## config.mk

```make
export PLATFORM = asap7
export DESIGN_NAME = csr_trap_unit
export DESIGN_NICKNAME = d
export VERILOG_FILES = /design/src/rtl/csr_pkg.sv /design/src/rtl/csr_trap_unit_counter64.sv /design/src/rtl/csr_trap_unit.sv
export SDC_FILE = /design/constraint.sdc
export NUM_CORES = 1
export LEC_CHECK = 0
export ABC_CLOCK_PERIOD_IN_PS = 1640
export BUFFER_PORTS_ARGS = -buffer_cell BUFx2_ASAP7_75t_R
export CAP_MARGIN = 20
export CORE_MARGIN = 2.5
export CORE_UTILIZATION = 39
export CORNER = WC
export DETAILED_ROUTE_END_ITERATION = 10
export HOLD_SLACK_MARGIN = 10.0
export PLACE_DENSITY_LB_ADDON = 0.2
export SLEW_MARGIN = 20
export SYNTH_ARGS = -nofsm -noshare
export SYNTH_HDL_FRONTEND = slang
export SYNTH_SLANG_ARGS = --single-unit
```

## constraint.sdc

```tcl
# times in ps, capacitances in fF
create_clock -name clk -period 1640 [get_ports clk]
set_input_delay 82 -clock clk [delete_from_list [all_inputs] [get_ports clk]]
set_output_delay 82 -clock clk [all_outputs]
set_load 1 [all_outputs]
```

## src/rtl/csr_pkg.sv

```systemverilog
// Shared constants for the machine-mode CSR file and trap controller:
// CSR addresses, trap cause codes, interrupt bit positions and funct3 encodings.
package csr_pkg;

  localparam int unsigned XLEN = 32;

  localparam logic [11:0] CSR_MSTATUS       = 12'h300;
  localparam logic [11:0] CSR_MISA          = 12'h301;
  localparam logic [11:0] CSR_MIE           = 12'h304;
  localparam logic [11:0] CSR_MTVEC         = 12'h305;
  localparam logic [11:0] CSR_MCOUNTINHIBIT = 12'h320;
  localparam logic [11:0] CSR_MSCRATCH      = 12'h340;
  localparam logic [11:0] CSR_MEPC          = 12'h341;
  localparam logic [11:0] CSR_MCAUSE        = 12'h342;
  localparam logic [11:0] CSR_MTVAL         = 12'h343;
  localparam logic [11:0] CSR_MIP           = 12'h344;
  localparam logic [11:0] CSR_MCYCLE        = 12'hB00;
  localparam logic [11:0] CSR_MINSTRET      = 12'hB02;
  localparam logic [11:0] CSR_MCYCLEH       = 12'hB80;
  localparam logic [11:0] CSR_MINSTRETH     = 12'hB82;
  localparam logic [11:0] CSR_MVENDORID     = 12'hF11;
  localparam logic [11:0] CSR_MARCHID       = 12'hF12;
  localparam logic [11:0] CSR_MIMPID        = 12'hF13;
  localparam logic [11:0] CSR_MHARTID       = 12'hF14;

  localparam logic [4:0] CAUSE_ILLEGAL    = 5'd2;
  localparam logic [4:0] CAUSE_BREAKPOINT = 5'd3;
  localparam logic [4:0] CAUSE_ECALL_M    = 5'd11;

  localparam int unsigned IRQ_MSI   = 3;
  localparam int unsigned IRQ_MTI   = 7;
  localparam int unsigned IRQ_MEI   = 11;
  localparam int unsigned IRQ_FAST0 = 16;

  localparam logic [2:0] F3_CSRRW  = 3'b001;
  localparam logic [2:0] F3_CSRRS  = 3'b010;
  localparam logic [2:0] F3_CSRRC  = 3'b011;
  localparam logic [2:0] F3_CSRRWI = 3'b101;
  localparam logic [2:0] F3_CSRRSI = 3'b110;
  localparam logic [2:0] F3_CSRRCI = 3'b111;

  typedef enum logic [1:0] {
    CSR_OP_NONE = 2'b00,
    CSR_OP_RW   = 2'b01,
    CSR_OP_RS   = 2'b10,
    CSR_OP_RC   = 2'b11
  } csr_op_e;

  localparam logic [XLEN-1:0] MISA_VAL = 32'h4000_0100;

endpackage

```

## src/rtl/csr_trap_unit_counter64.sv

```systemverilog
// 64-bit free-running event counter with inhibit and independent half-word write ports.
module csr_counter64 (
  input  logic        clk,
  input  logic        rst_n,
  input  logic        en,
  input  logic        inhibit,
  input  logic        wr_lo,
  input  logic        wr_hi,
  input  logic [31:0] wdata,
  output logic [63:0] count
);

  logic        inc;
  logic [63:0] count_inc;

  assign inc       = en & ~inhibit;
  assign count_inc = count + 64'd1;

  // A write to one half replaces only that half; the other half still takes the carry.
  always_ff @(posedge clk or negedge rst_n) begin
    if (!rst_n) begin
      count <= '0;
    end else begin
      if (wr_lo)    count[31:0]  <= wdata;
      else if (inc) count[31:0]  <= count_inc[31:0];
      if (wr_hi)    count[63:32] <= wdata;
      else if (inc) count[63:32] <= count_inc[63:32];
    end
  end

endmodule

```

## src/rtl/csr_trap_unit.sv

```systemverilog
// Machine-mode CSR file and trap controller: CSR access, interrupt/exception entry,
// mret return, and mcycle/minstret counters.
module csr_trap_unit
  import csr_pkg::*;
#(
  parameter int unsigned   NUM_FAST_IRQ = 16,
  parameter bit            VECTORED_EN  = 1'b1,
  parameter bit            COUNTER_EN   = 1'b1,
  parameter logic [31:0]   MTVEC_RESET  = 32'h0,
  parameter logic [31:0]   HART_ID      = 32'h0,
  localparam int unsigned  FAST_W       = (NUM_FAST_IRQ == 0) ? 1 : NUM_FAST_IRQ
) (
  input  logic              clk,
  input  logic              rst_n,
  input  logic              csr_en,
  input  logic [11:0]       csr_addr,
  input  logic [2:0]        csr_funct3,
  input  logic [4:0]        csr_uimm,
  input  logic [XLEN-1:0]   csr_rs1_data,
  input  logic              inst_valid,
  input  logic              inst_retire,
  input  logic [XLEN-1:0]   pc,
  input  logic              illegal_inst,
  input  logic              ecall,
  input  logic              ebreak,
  input  logic              mret,
  input  logic              irq_sw,
  input  logic              irq_timer,
  input  logic              irq_ext,
  input  logic [FAST_W-1:0] irq_fast,
  output logic [XLEN-1:0]   csr_rdata,
  output logic              redirect,
  output logic [XLEN-1:0]   redirect_pc,
  output logic              csr_illegal
);

  localparam logic [31:0] FAST_MASK = (NUM_FAST_IRQ == 0) ? 32'h0 :
                                      (((32'h1 << NUM_FAST_IRQ) - 32'h1) << IRQ_FAST0);
  localparam logic [31:0] MIE_MASK  = (32'h1 << IRQ_MSI) | (32'h1 << IRQ_MTI) |
                                      (32'h1 << IRQ_MEI) | FAST_MASK;

  logic        mstatus_mie, mstatus_mpie;
  logic [31:0] mie_q, mtvec_q, mscratch_q, mcause_q, mtval_q;
  logic [31:2] mepc_q;
  logic        inhibit_cy, inhibit_ir;
  logic [63:0] mcycle, minstret;

  logic [31:0] mstatus_rd, mtvec_rd, mepc_rd, mip, irq_pend, csr_old, op, wdata;
  logic        csr_impl, wr_intent, csr_we, irq_take, exc_valid, trap, mret_take, vec_mode;
  logic [4:0]  irq_cause, exc_cause, trap_cause;
  csr_op_e     csr_op;
  logic        unused_pc_lsb;

  assign unused_pc_lsb = ^pc[1:0];

  assign mstatus_rd = {19'b0, 2'b11, 3'b0, mstatus_mpie, 3'b0, mstatus_mie, 3'b0};
  assign mtvec_rd   = {mtvec_q[31:2], VECTORED_EN ? mtvec_q[1:0] : 2'b00};
  assign mepc_rd    = {mepc_q, 2'b00};
  assign vec_mode   = (mtvec_rd[1:0] == 2'b01);

  // Live interrupt sources; mip is a view of the inputs, never latched.
  always_comb begin
    mip          = '0;
    mip[IRQ_MSI] = irq_sw;
    mip[IRQ_MTI] = irq_timer;
    mip[IRQ_MEI] = irq_ext;
    for (int unsigned i = 0; i < NUM_FAST_IRQ; i++) mip[IRQ_FAST0 + i] = irq_fast[i];
  end

  // Lowest fast index wins among fast lines; standard lines override in MEI > MSI > MTI order.
  always_comb begin
    irq_pend  = mip & mie_q;
    irq_cause = '0;
    for (int i = int'(NUM_FAST_IRQ) - 1; i >= 0; i--)
      if (irq_pend[int'(IRQ_FAST0) + i]) irq_cause = 5'(int'(IRQ_FAST0) + i);
    if (irq_pend[IRQ_MTI]) irq_cause = 5'(IRQ_MTI);
    if (irq_pend[IRQ_MSI]) irq_cause = 5'(IRQ_MSI);
    if (irq_pend[IRQ_MEI]) irq_cause = 5'(IRQ_MEI);
  end

  always_comb begin
    csr_old  = '0;
    csr_impl = 1'b1;
    case (csr_addr)
      CSR_MSTATUS:       csr_old = mstatus_rd;
      CSR_MISA:          csr_old = MISA_VAL;
      CSR_MIE:           csr_old = mie_q;
      CSR_MTVEC:         csr_old = mtvec_rd;
      CSR_MCOUNTINHIBIT: csr_old = {29'b0, inhibit_ir, 1'b0, inhibit_cy};
      CSR_MSCRATCH:      csr_old = mscratch_q;
      CSR_MEPC:          csr_old = mepc_rd;
      CSR_MCAUSE:        csr_old = mcause_q;
      CSR_MTVAL:         csr_old = mtval_q;
      CSR_MIP:           csr_old = mip;
      CSR_MCYCLE:        csr_old = COUNTER_EN ? mcycle[31:0]    : 32'h0;
      CSR_MCYCLEH:       csr_old = COUNTER_EN ? mcycle[63:32]   : 32'h0;
      CSR_MINSTRET:      csr_old = COUNTER_EN ? minstret[31:0]  : 32'h0;
      CSR_MINSTRETH:     csr_old = COUNTER_EN ? minstret[63:32] : 32'h0;
      CSR_MVENDORID, CSR_MARCHID, CSR_MIMPID: csr_old = 32'h0;
      CSR_MHARTID:       csr_old = HART_ID;
      default:           csr_impl = 1'b0;
    endcase
  end

  // Set/clear with a zero operand is a pure read and carries no write intent.
  always_comb begin
    csr_op    = csr_op_e'(csr_funct3[1:0]);
    op        = csr_funct3[2] ? {27'b0, csr_uimm} : csr_rs1_data;
    wdata     = op;
    wr_intent = 1'b0;
    case (csr_op)
      CSR_OP_RW: begin wdata = op;             wr_intent = csr_en;               end
      CSR_OP_RS: begin wdata = csr_old | op;   wr_intent = csr_en & (op != '0);  end
      CSR_OP_RC: begin wdata = csr_old & ~op;  wr_intent = csr_en & (op != '0);  end
      default:   begin wdata = op;             wr_intent = 1'b0;                 end
    endcase
  end

  always_comb begin
    csr_illegal = csr_en & (~csr_impl | (wr_intent & (csr_addr[11:10] == 2'b11)));
    irq_take    = inst_valid & mstatus_mie & (|irq_pend);
    exc_valid   = illegal_inst | csr_illegal | ebreak | ecall;
    if (illegal_inst | csr_illegal) exc_cause = CAUSE_ILLEGAL;
    else if (ebreak)                exc_cause = CAUSE_BREAKPOINT;
    else                            exc_cause = CAUSE_ECALL_M;
    trap        = irq_take | exc_valid;
    trap_cause  = irq_take ? irq_cause : exc_cause;
    mret_take   = mret & ~trap;
    csr_we      = wr_intent & ~trap & ~mret;
    redirect    = trap | mret_take;
    csr_rdata   = csr_en ? csr_old : 32'h0;
    if (mret_take)
      redirect_pc = mepc_rd;
    else if (irq_take & vec_mode)
      redirect_pc = {mtvec_rd[31:2], 2'b00} + {25'b0, irq_cause, 2'b00};
    else
      redirect_pc = {mtvec_rd[31:2], 2'b00};
  end

  always_ff @(posedge clk or negedge rst_n) begin
    if (!rst_n) begin
      mstatus_mie  <= 1'b0;
      mstatus_mpie <= 1'b0;
      mie_q        <= '0;
      mtvec_q      <= MTVEC_RESET;
      mscratch_q   <= '0;
      mepc_q       <= '0;
      mcause_q     <= '0;
      mtval_q      <= '0;
      inhibit_cy   <= 1'b0;
      inhibit_ir   <= 1'b0;
    end else if (trap) begin
      mepc_q       <= pc[31:2];
      mcause_q     <= {irq_take, 26'b0, trap_cause};
      mstatus_mpie <= mstatus_mie;
      mstatus_mie  <= 1'b0;
      mtval_q      <= '0;
    end else if (mret_take) begin
      mstatus_mie  <= mstatus_mpie;
      mstatus_mpie <= 1'b1;
    end else if (csr_we) begin
      case (csr_addr)
        CSR_MSTATUS: begin
          mstatus_mie  <= wdata[3];
          mstatus_mpie <= wdata[7];
        end
        CSR_MIE:      mie_q   <= wdata & MIE_MASK;
        CSR_MTVEC:    mtvec_q <= {wdata[31:2],
                                  (VECTORED_EN && wdata[1:0] == 2'b01) ? 2'b01 : 2'b00};
        CSR_MCOUNTINHIBIT: if (COUNTER_EN) begin
          inhibit_cy <= wdata[0];
          inhibit_ir <= wdata[2];
        end
        CSR_MSCRATCH: mscratch_q <= wdata;
        CSR_MEPC:     mepc_q     <= wdata[31:2];
        CSR_MCAUSE:   mcause_q   <= wdata;
        CSR_MTVAL:    mtval_q    <= wdata;
        default: ;
      endcase
    end
  end

  csr_counter64 u_mcycle (
    .clk     (clk),
    .rst_n   (rst_n),
    .en      (COUNTER_EN),
    .inhibit (inhibit_cy),
    .wr_lo   (COUNTER_EN && csr_we && csr_addr == CSR_MCYCLE),
    .wr_hi   (COUNTER_EN && csr_we && csr_addr == CSR_MCYCLEH),
    .wdata   (wdata),
    .count   (mcycle)
  );

  // A trapped instruction is suppressed, so its retire pulse is not counted.
  csr_counter64 u_minstret (
    .clk     (clk),
    .rst_n   (rst_n),
    .en      (COUNTER_EN && inst_retire && !trap),
    .inhibit (inhibit_ir),
    .wr_lo   (COUNTER_EN && csr_we && csr_addr == CSR_MINSTRET),
    .wr_hi   (COUNTER_EN && csr_we && csr_addr == CSR_MINSTRETH),
    .wdata   (wdata),
    .count   (minstret)
  );

endmodule

```

# After elaboration in Yosys (flattened, before gate mapping)
# Cells that the tools add are included.
[word_totals]
register_bits = 309
in_bits = 112
out_inout_bits = 66
[op_classes]
n_addsub = 3
eq_ne = 27
n_mux = 59
bitwise_logic = 25
n_reduce_logical = 26
[ops]
columns = ["op", "count"]
rows = [
  ["$mux W32", 20],
  ["$pmux W32 S14", 1],
  ["$add A64 B1 Y64 const B", 2],
  ["$eq A12 B10 Y1 const B", 10],
  ["$mux W30", 4],
  ["$mux W5", 20],
  ["$eq A12 B12 Y1 const B", 8],
  ["$and A32 B32 Y32", 2],
  ["$pmux W32 S2", 1],
  ["$add A32 B7 Y32", 1],
  ["$not A32 Y32", 1],
  ["$or A32 B32 Y32", 1],
  ["$reduce_bool A32 Y1", 1],
  ["$reduce_or A32 Y1", 1],
  ["$reduce_or A18 Y1", 1],
  ["$reduce_and A4 Y1", 4],
  ["$reduce_bool A2 Y1", 6],
  ["$and A1 B1 Y1", 10],
  ["$mux W1", 10],
  ["$reduce_and A3 Y1", 3],
  ["$mux W4", 2],
  ["$eq A2 B1 Y1 const B", 3],
  ["$eq A2 B2 Y1 const B", 3],
  ["$or A1 B1 Y1", 6],
  ["9 further kinds", 19],
]

# Depth between registers and ports, before layout
# Gate-level depths: netlist (run 1).
[logic_depth]
word_depth = 23
mapped_depth = 14

# Hierarchy
# Synthesis (run 1) repeated with hierarchy kept, for this count alone.
[hier_totals]
hier_cells = 2652
area_unflattened_um2 = 346.581
[by_module_without_submodules]
columns = ["module", "instances", "cells_per_inst", "area_each_um2"]
rows = [
  ["csr_trap_unit", 1, 1612, 209.383],
  ["csr_counter64", 2, 520, 68.599],
]

# Worst setup path after synthesis (run 1)
# Ideal clock, no wire load.
[synth_path]
path_type = "register -> register"
startpoint = "register u_mcycle.count[3]"
endpoint = "register u_mcycle.count[45]"
t_arrival_ps = 749.1
path_slack_ps = 855.9
path_stages_with_launch = 12
cell_sequence = "DFFASRHQNx1 > OR4x1 > OR5x1 > BUFx2 > OR5x1 > BUFx2 > OR4x1 > OR5x1 > OR5x1 > XOR2x2 > AND2x2 > AO21x1"
[synth_via]
elab_chain_cells = 3
[synth_lines]
columns = ["item", "line", "rtl"]
rows = [
  ["start, declared", "csr_trap_unit_counter64.sv:10", "output logic [63:0] count"],
  ["start signal, assigned", "csr_trap_unit_counter64.sv:24", "if (wr_lo) count[31:0] <= wdata;"],
  ["start signal, assigned", "csr_trap_unit_counter64.sv:25", "else if (inc) count[31:0] <= count_inc[31:0];"],
  ["$add A64 B1 Y64", "csr_trap_unit_counter64.sv:17", "assign count_inc = count + 64'd1;"],
  ["$mux W32", "csr_trap_unit_counter64.sv:27", "else if (inc) count[63:32] <= count_inc[63:32];"],
  ["$mux W32", "csr_trap_unit_counter64.sv:26", "if (wr_hi) count[63:32] <= wdata;"],
]
# Every way passes these cells. The select of a mux whose other input is x is not followed.
# A chain may end at the register's enable or synchronous reset.

# Final worst setup path (run 1)
[layout_path]
startpoint = "input csr_addr[6]"
endpoint = "output redirect_pc[5]"
[layout_via]
elab_chain_cells = 13
elab_cells_between_ends = 30
[layout_lines]
columns = ["item", "line", "rtl"]
rows = [
  ["start, declared", "csr_trap_unit.sv:16", "input logic [11:0] csr_addr,"],
  ["$eq A12 B12 Y1 or $eq A12 B10 Y1 (tied branches)", "csr_trap_unit.sv:84", "case (csr_addr)"],
  ["$reduce_or A18 Y1 (no source line) (*)", "--", ""],
  ["$mux W1 (*)", "csr_trap_unit.sv:84", ""],
  ["$not A1 Y1 (*)", "csr_trap_unit.sv:120", "csr_illegal = csr_en & (~csr_impl | (wr_intent & (csr_addr[11:10] == 2'b11)));"],
  ["$or A1 B1 Y1 (*)", "csr_trap_unit.sv:120", ""],
  ["$and A1 B1 Y1 (*)", "csr_trap_unit.sv:120", ""],
  ["$or A1 B1 Y1 (*) (3 in a row)", "csr_trap_unit.sv:122", "exc_valid = illegal_inst | csr_illegal | ebreak | ecall;"],
  ["$or A1 B1 Y1 (*)", "csr_trap_unit.sv:126", "trap = irq_take | exc_valid;"],
  ["$not A1 Y1 (no source line) (*)", "--", ""],
  ["$and A1 B1 Y1 (*)", "csr_trap_unit.sv:128", "mret_take = mret & ~trap;"],
  ["$mux W32 (*)", "csr_trap_unit.sv:132", "if (mret_take)"],
  ["end, declared", "csr_trap_unit.sv:33", "output logic [XLEN-1:0] redirect_pc,"],
]
# Mark *: on every way between the ends. The rest lies on a longest branch, timed or not.

==> results of run 1 <==
[critical path: stages]
cell and delay (ps):
BUFx2 34, OR4x1 59, BUFx2 62, OR4x1 156, NOR2x1 46, OR5x1 57
OR3x1 52, AND3x1 54, BUFx3 90, AND2x2 154, AOI211x1 81, BUFx2 52
[flip-flops by register name, indices dropped and copies added, names as in the netlist]
signal            flops
inhibit_cy            1
mtvec_q              31
mie_q                19
mcause_q             32
mepc_q               30
inhibit_ir            1
mstatus_mie           1
mtval_q              32
u_minstret.count     64
mstatus_mpie          1
mscratch_q           32
u_mcycle.count       64
[Yosys cell counts, drive strengths merged, types with 70 or more instances]
cell type | count | share of area [%]
DFFASRHQN | 308 | 35
BUF | 262 | 5.7
AO21 | 192 | 5.0
NAND2 | 176 | 4.6
INV | 142 | 1.8
AND2 | 138 | 3.6
OA21 | 124 | 3.8
OR4 | 124 | 3.8
OR3 | 118 | 3.1
NOR2 | 99 | 2.6
OA211 | 96 | 3.3
AND3 | 70 | 1.8
[power by group]
group | switching [mW] | internal (mW)
logic | 0.0278 | 0.0110
registers | 0.00229 | 0.116
clock network | 0.0684 | 0.0761
[layer usage]
layer | wire [µm] | part of all wire (%)
M7 | 3 | 0.023
M6 | 18 | 0.14
M5 | 451 | 3.4
M4 | 2270 | 17
M3 | 6120 | 46
M2 | 4330 | 33
[path summary, 6_finish.rpt]
kind | from | endpoint | slack, ps
setup / recovery | csr_addr[6] | redirect_pc[5] | 541
hold / removal | pc[23] | mepc_q[23] | 15
setup reg to reg | mie_q[29] | mepc_q[3] | 668
hold reg to reg | mcause_q[4] | mcause_q[4] | 83
max in group asynchronous | rst_n | mtvec_q[29] | 1347
min in group asynchronous | rst_n | u_minstret.count[8] | 16
[area by class of cell]
class                   count  area (µm²)  share of cell area, %
repair buffers            288        23.7                   6.39
flip-flops and latches    308         117                   31.5
clock buffers              29        7.48                   2.02
clock inverters             8       0.642                  0.173
inverters                 142        6.25                   1.69
tie cells                 310        13.6                   3.65
multi-input cells        1781         195                   52.5
well taps                 271        7.90                   2.13
[cell families after synthesis]
| group | after synthesis | synth area share [%] |
|---|---|---|
| AOI/OAI and AO/OA | 753 | 27.5 |
| other | 2 | 0.0260 |
| DFF | 308 | 34.6 |
| adders and majority gates | 2 | 0.0995 |
| buffers and inverters | 404 | 7.53 |
| and+or+nand+nor | 940 | 26.1 |
| xor gates and xnor gates | 86 | 4.10 |
==> metrics.txt, run 1 <==
average wire per cell in the routed design 4.20 µm; final hold vios 0; asr flop ratio synth 100%; busiest metal layer after global routing M2; Total GRT Usage 12.6%; Final min period 1099 ps; Cell variety after synth 45; Diodes inserted 0; Clock Pin Slew Worst Setup and Hold Paths 23 ps; finished layout cell area 371 µm²; Pre-Repair DR Iteration Count 4; TritonCTS Buffers 21; RSZ-0062 raised after global routing no; initial detailed-routing violation count 827; worst-skew pair later-pin latency 134 ps; post-route ant nets 0; Longest Clk Path Bufs 3; Max Cap Viol 0; worst vdd ir 598 µV; Post-CTS Setup Repair Bufs 0; vias in the first global route 24500; Nets 2965; status finished, final reports clean; worst-margin pin slew 259 ps; worst reg2reg path depth 11; num ports 178; synthesized area per cell 0.135 µm²; Crit Path Max Fanout 40; Horiz. Die Dim 34.4 µm; CTS root buffer BUFx8; Worst Setup Slack, final 541 ps; DRC Markers 0; most frequent cells in the layout DFFASRHQNx1, TIEHIx1, BUFx2; routing usage on M4 6.52%; Min Hold Slack 15.2 ps; clk sinks 308; Placement Setup Slack 557 ps; DP HPWL 9.78 mm; grt ovf 0; Pwr Total 306 µW; WHS Path Cells 3; routed vias/inst 9.51; initial core utilization 39.4%; sequential cell area fraction in the yosys report 34.6%; via count 29800; Rel. slew slack 19.1%; final setup vio count 0; Placed Instances 3048; Area after DPL 358 µm²; worst path arrival time 1017 ps; H-tree levels 1; pwr dens 826 nW/µm²; Max Slew Vio Count 0; final core occ 43.4%; Netlist Area Pre-Place 337 µm²; YS warnings 1; Area Growth Syn to Fin 10.1%; M2 usage 27.6%; number of hold buffers added after CTS 39; Lkg Pwr 4490 nW; Critical Path End Type primary output; highest clock rate 0.910 GHz; flops & latches, synth 308; TNS Setup 0 ps; Die Height 34.4 µm; row cnt 108; FILL cells 4386; worst min-delay path class in -> reg; routing usage on M3 24.8%; first-pass GRT wire length 17.8 mm; Clock Skews 13.0 ps; IO buf count 173; Post-Synthesis Cells 2495; required time worst endpoint 1558 ps; Routability Congestion 0.634; TritonCTS clock tree done; pin count of the biggest net entering global routing 89; kind of critical path in -> out; ratio of cells with drive above 1 in the final layout 32.6%; die footprint 1180 µm²; Tcrit/Tclk final 67.0%; final wirelength 13.2 mm; core area 855 µm²; Synth Flop Type DFFASRHQNx1; Startpoint Class primary input; Cell Count, Final, Fillers Out 3137
Note: power is estimated with default switching activity, not from simulation.
==> inputs of run 2 (changes only) <==
--- a/config.mk
+++ b/config.mk
@@ -5,7 +5,7 @@
 export SDC_FILE = /design/constraint.sdc
 export NUM_CORES = 1
 export LEC_CHECK = 0
-export ABC_CLOCK_PERIOD_IN_PS = 1640
+export ABC_CLOCK_PERIOD_IN_PS = 1140
 export BUFFER_PORTS_ARGS = -buffer_cell BUFx2_ASAP7_75t_R
 export CAP_MARGIN = 20
 export CORE_MARGIN = 2.5
==> constraint.sdc (replaced) <==
# times in ps, capacitances in fF
create_clock -name clk -period 1140 [get_ports clk]
set_input_delay 57 -clock clk [delete_from_list [all_inputs] [get_ports clk]]
set_output_delay 57 -clock clk [all_outputs]
set_load 1 [all_outputs]
==> metrics.txt, run 2 (synthesis results as in run 1) <==
core area 855 µm²; status finished, final reports clean; kind of critical path reg -> out; Routability Congestion 0.634; CTS root buffer BUFx8; Crit Path Max Fanout 32; worst min-delay path class in -> reg; worst path arrival time 1000 ps; Pwr Total 444 µW; highest clock rate 0.946 GHz; most frequent cells in the layout DFFASRHQNx1, TIEHIx1, BUFx2; capturing point of the worst reg2reg path mepc_q[31]; DRC Markers 0; required time worst endpoint 1083 ps; TNS Setup 0 ps; Pre-Repair DR Iteration Count 6; die footprint 1180 µm²; RSZ-0062 raised after global routing no; Total GRT Usage 12.7%; WL M2 4.41 mm; final wirelength 13.2 mm; average wire per cell in the routed design 4.17 µm; Clock Pin Slew Worst Setup and Hold Paths 25 ps; area of the multi-input gates 195 µm²; pwr dens 1190 nW/µm²; pin count of the biggest net entering global routing 74; vias in the first global route 24600; R2R Setup Slk 200 ps; via count 29700; worst-margin pin slew 262 ps; r2r startpoint mie_q[20]; Longest Clk Path Bufs 3; TritonCTS Buffers 20; Tcrit/Tclk final 92.7%; biggest regs u_mcycle.count: 64 flops, u_minstret.count: 64 flops; Slowest cell on crit path AND3x1; CP peak stage delay 141 ps; initial detailed-routing violation count 994; first-pass GRT wire length 17.9 mm; Startpoint Class register; hold wc startpoint pc[24]; Nets 2996; WHS Path Cells 4; Horiz. Die Dim 34.4 µm; Rel. slew slack 18.0%; Critical Path End Type primary output; FILL cells 4342; IO buf count 173; clk sinks 308; worst-skew pair later-pin latency 137 ps; Cell Count, Final, Fillers Out 3167; TritonCTS clock tree done; Min Hold Slack 15.3 ps; final setup vio count 0; Max Slew Vio Count 0; ratio of cells with drive above 1 in the final layout 33.3%; crit path cell chain INVx1 > AO22x1 > OR4x1 > OA31x2 > NOR2x1 > AND3x1 > NAND2x1 > BUFx3 > OA211x2 > AOI211x1 > BUFx2; FF+latch area 117 µm²; Diodes inserted 0; DP HPWL 9.86 mm; Die Height 34.4 µm; row cnt 108; worst reg2reg path depth 11; H-tree levels 1; post-route ant nets 0; Placed Instances 3052; Max Cap Viol 0; final core occ 43.6%; initial core utilization 39.4%; worst vdd ir 875 µV; num ports 178; Clock Skews 14.1 ps; M3 Wirelength 6.13 mm; routed vias/inst 9.37; Final min period 1057 ps; Lkg Pwr 4480 nW; Area Growth Syn to Fin 10.6%; Hold EP mepc_q[24]; grt ovf 0; final hold vios 0; WL M4 2.22 mm
## run 2: area by class of cell
cell class              instances  share of cell area, %
clock inverters                 5                  0.133
multi-input cells            1781                   52.3
repair buffers                320                   6.71
flip-flops and latches        308                   31.3
tie cells                     310                   3.64
inverters                     142                   1.68
clock buffers                  30                   2.10
well taps                     271                   2.12
## run 2: worst max path at each step
stage,startpoint,endpoint,slack (ps)
final,mie_q[17],redirect_pc[9],83
after global routing,mie_q[20],redirect_pc[9],73
after CTS,mie_q[20],redirect_pc[9],111
after detailed placement,csr_addr[0],mscratch_q[13],143
after global placement,csr_addr[0],mscratch_q[4],164
after floorplan,u_mcycle.count[3],u_mcycle.count[45],356
## run 2: critical path: cells and delay by family, from the launching register on
kind | cells | cell delay [ps]
buffers and inverters | 3 | 169
flip-flops | 1 | 105
AND/OR/NAND/NOR | 4 | 308
AO/OA/AOI/OAI | 4 | 254
## run 2: power breakdown
part	switching [mW]	internal, mW	total, mW
logic	0.0402	0.0166	0.0604
clock network	0.0976	0.114	0.212
registers	0.00333	0.167	0.171
## run 2: what timing repair did
item                                    in CTS  in global routing
setup buffers                                0                  0
hold buffers                                75                  1
endpoints found under the setup margin       0                  0
hold endpoints to repair                    99                  1
## run 2: metrics by stage
stage,setup slack (ps),area [µm²]
after global placement,164,357
after detailed placement,143,358
after CTS,111,372
after global routing,72.6,373
final,83.3,373
after floorplan,356,351
## run 2: metal layers
layer,share of wire (%),GRT usage (%),vias to the layer above
M1,-,-,9588
M2,33,28.1,16800
M3,46,24.8,3051
M4,17,6.42,251
M5,3.4,2.76,4
M6,0.0076,0,0
M7,0,0,-
==> inputs of run 3 (changes only) <==
--- a/config.mk
+++ b/config.mk
@@ -6,13 +6,15 @@
 export NUM_CORES = 1
 export LEC_CHECK = 0
 export ABC_CLOCK_PERIOD_IN_PS = 1140
-export BUFFER_PORTS_ARGS = -buffer_cell BUFx2_ASAP7_75t_R
 export CAP_MARGIN = 20
+export CELL_PAD_IN_SITES_DETAIL_PLACEMENT = 0
+export CELL_PAD_IN_SITES_GLOBAL_PLACEMENT = 1
 export CORE_MARGIN = 2.5
 export CORE_UTILIZATION = 39
 export CORNER = WC
 export DETAILED_ROUTE_END_ITERATION = 10
-export HOLD_SLACK_MARGIN = 10.0
+export DONT_BUFFER_PORTS = 1
+export HOLD_SLACK_MARGIN = 2.0
 export PLACE_DENSITY_LB_ADDON = 0.2
 export SLEW_MARGIN = 20
 export SYNTH_ARGS = -nofsm -noshare
==> metrics.txt, run 3 (synthesis results as in run 1) <==
Horiz. Die Dim 34.4 µm; M3 Wirelength 6.57 mm; WL M2 4.60 mm; average wire per cell in the routed design 4.55 µm; Slowest cell on crit path DFFASRHQNx1; pwr dens 1200 nW/µm²; Pwr Total 438 µW; Pre-Repair DR Iteration Count 4; Startpoint Class register; initial detailed-routing violation count 822; Max Cap Viol 0; status finished, final reports clean; required time worst endpoint 1083 ps; DP HPWL 10.2 mm; Tcrit/Tclk final 82.9%; Final min period 945 ps; Routability Congestion 0.650; Diodes inserted 0; Max Slew Vio Count 0; Total GRT Usage 13.3%; IO buf count 0; Rel. slew slack 15.8%; worst min-delay path class in -> reg; DRC Markers 0; RSZ-0062 raised after global routing no; routed vias/inst 9.68; Crit Path Max Fanout 57; final hold vios 0; die footprint 1180 µm²; Post-CTS Setup Repair Bufs 0; Longest Clk Path Bufs 3; Die Height 34.4 µm; row cnt 108; first-pass GRT wire length 18.5 mm; CP peak stage delay 101 ps; worst-margin pin slew 270 ps; post-route ant nets 0; worst-skew pair later-pin latency 136 ps; worst path arrival time 888 ps; ratio of cells with drive above 1 in the final layout 30.4%; Placed Instances 2876; H-tree levels 1; clk sinks 308; num ports 178; TNS Setup 0 ps; Nets 2874; CTS root buffer BUFx8; crit path cell chain INVx1 > AO22x1 > OR4x1 > OA31x2 > NOR2x1 > AND3x1 > BUFx5 > AO221x1 > OA211x2; core area 855 µm²; worst vdd ir 775 µV; highest clock rate 1.06 GHz; initial core utilization 39.4%; biggest regs u_mcycle.count: 64 flops, u_minstret.count: 64 flops; FILL cells 4359; WL M4 2.12 mm; Cell Count, Final, Fillers Out 3045; Area Growth Syn to Fin 8.22%; Worst Path Buf+Inv 2; Min Hold Slack 7.35 ps; final setup vio count 0; vias in the first global route 23800; kind of critical path reg -> out; grt ovf 0; final wirelength 13.9 mm; most frequent cells in the layout DFFASRHQNx1, TIEHIx1, AO21x1; crit-path leading delay family compound AO/OA/AOI/OAI gates; TritonCTS Buffers 21; Clock Skews 14.3 ps; TritonCTS clock tree done; pin count of the biggest net entering global routing 76; final core occ 42.7%; Lkg Pwr 4330 nW; Clock Pin Slew Worst Setup and Hold Paths 24 ps; Critical Path End Type primary output; via count 29500
run 3: cell count changes in the layout (fill, tap and decap cells not counted), moves of 2 or more:
cell,previous run,this run
BUFx6f,5,7
BUFx8,7,5
BUFx4f,3,7
BUFx2,290,154
INVx3,0,4
BUFx3,12,17
run 3: final cells by class:
cell class	instances	area (µm²)	share of cell area [%]
well taps	271	7.90	2.17
clock inverters	7	0.583	0.160
tie cells	310	13.6	3.72
inverters	142	6.27	1.72
multi-input cells	1781	195	53.4
repair buffers	197	17.2	4.72
clock buffers	29	7.64	2.09
flip-flops and latches	308	117	32.0
run 3: tightest hold or removal path, stage by stage:
cell and delay (ps):
AOI22x1 14, AOI21x1 44, AO21x1 47
run 3: worst paths after layout:
kind                                        endpoint     startpoint  slack, ps  cells past startpoint
worst min-delay path              u_mcycle.count[47]  csr_funct3[1]          7                      3
max in group asynchronous         u_mcycle.count[21]          rst_n        895                      7
worst min register to register          mcause_q[31]   mcause_q[31]         87                      1
min in group asynchronous       u_minstret.count[46]          rst_n         26                      5
worst max-delay path                  redirect_pc[8]      mie_q[20]        195                      9
worst max register to register        mscratch_q[13]      mie_q[22]        208                     10
run 3: metal layers:
metal,track usage (%),up-vias,part of all wire (%)
M2,28.3,17000,33
M6,0,2,0.058
M5,3.41,12,4.1
M1,-,9343,-
M4,6.53,327,15
M7,0,-,0
M3,26.6,2751,47
run 3: power breakdown:
group / internal, mW / leakage, nW / switching, mW
sequential: 0.167 / 692 / 0.00358
clock: 0.112 / 173 / 0.100
combinational: 0.0153 / 3470 / 0.0352
total: 0.295 / 4330 / 0.139
run 3: timing repair:
action / in CTS / in global routing
hold buffers: 111 / 6
hold endpoints to repair: 132 / 30
endpoints found under the setup margin: 0 / 0
run 3: through the flow:
| step | setup slack (ps) | cell area [µm²] |
|---|---|---|
| floorplan | 356 | 351 |
| global placement | 230 | 344 |
| detailed placement | 221 | 345 |
| CTS | 160 | 362 |
| global route | 182 | 365 |
| finish | 195 | 365 |
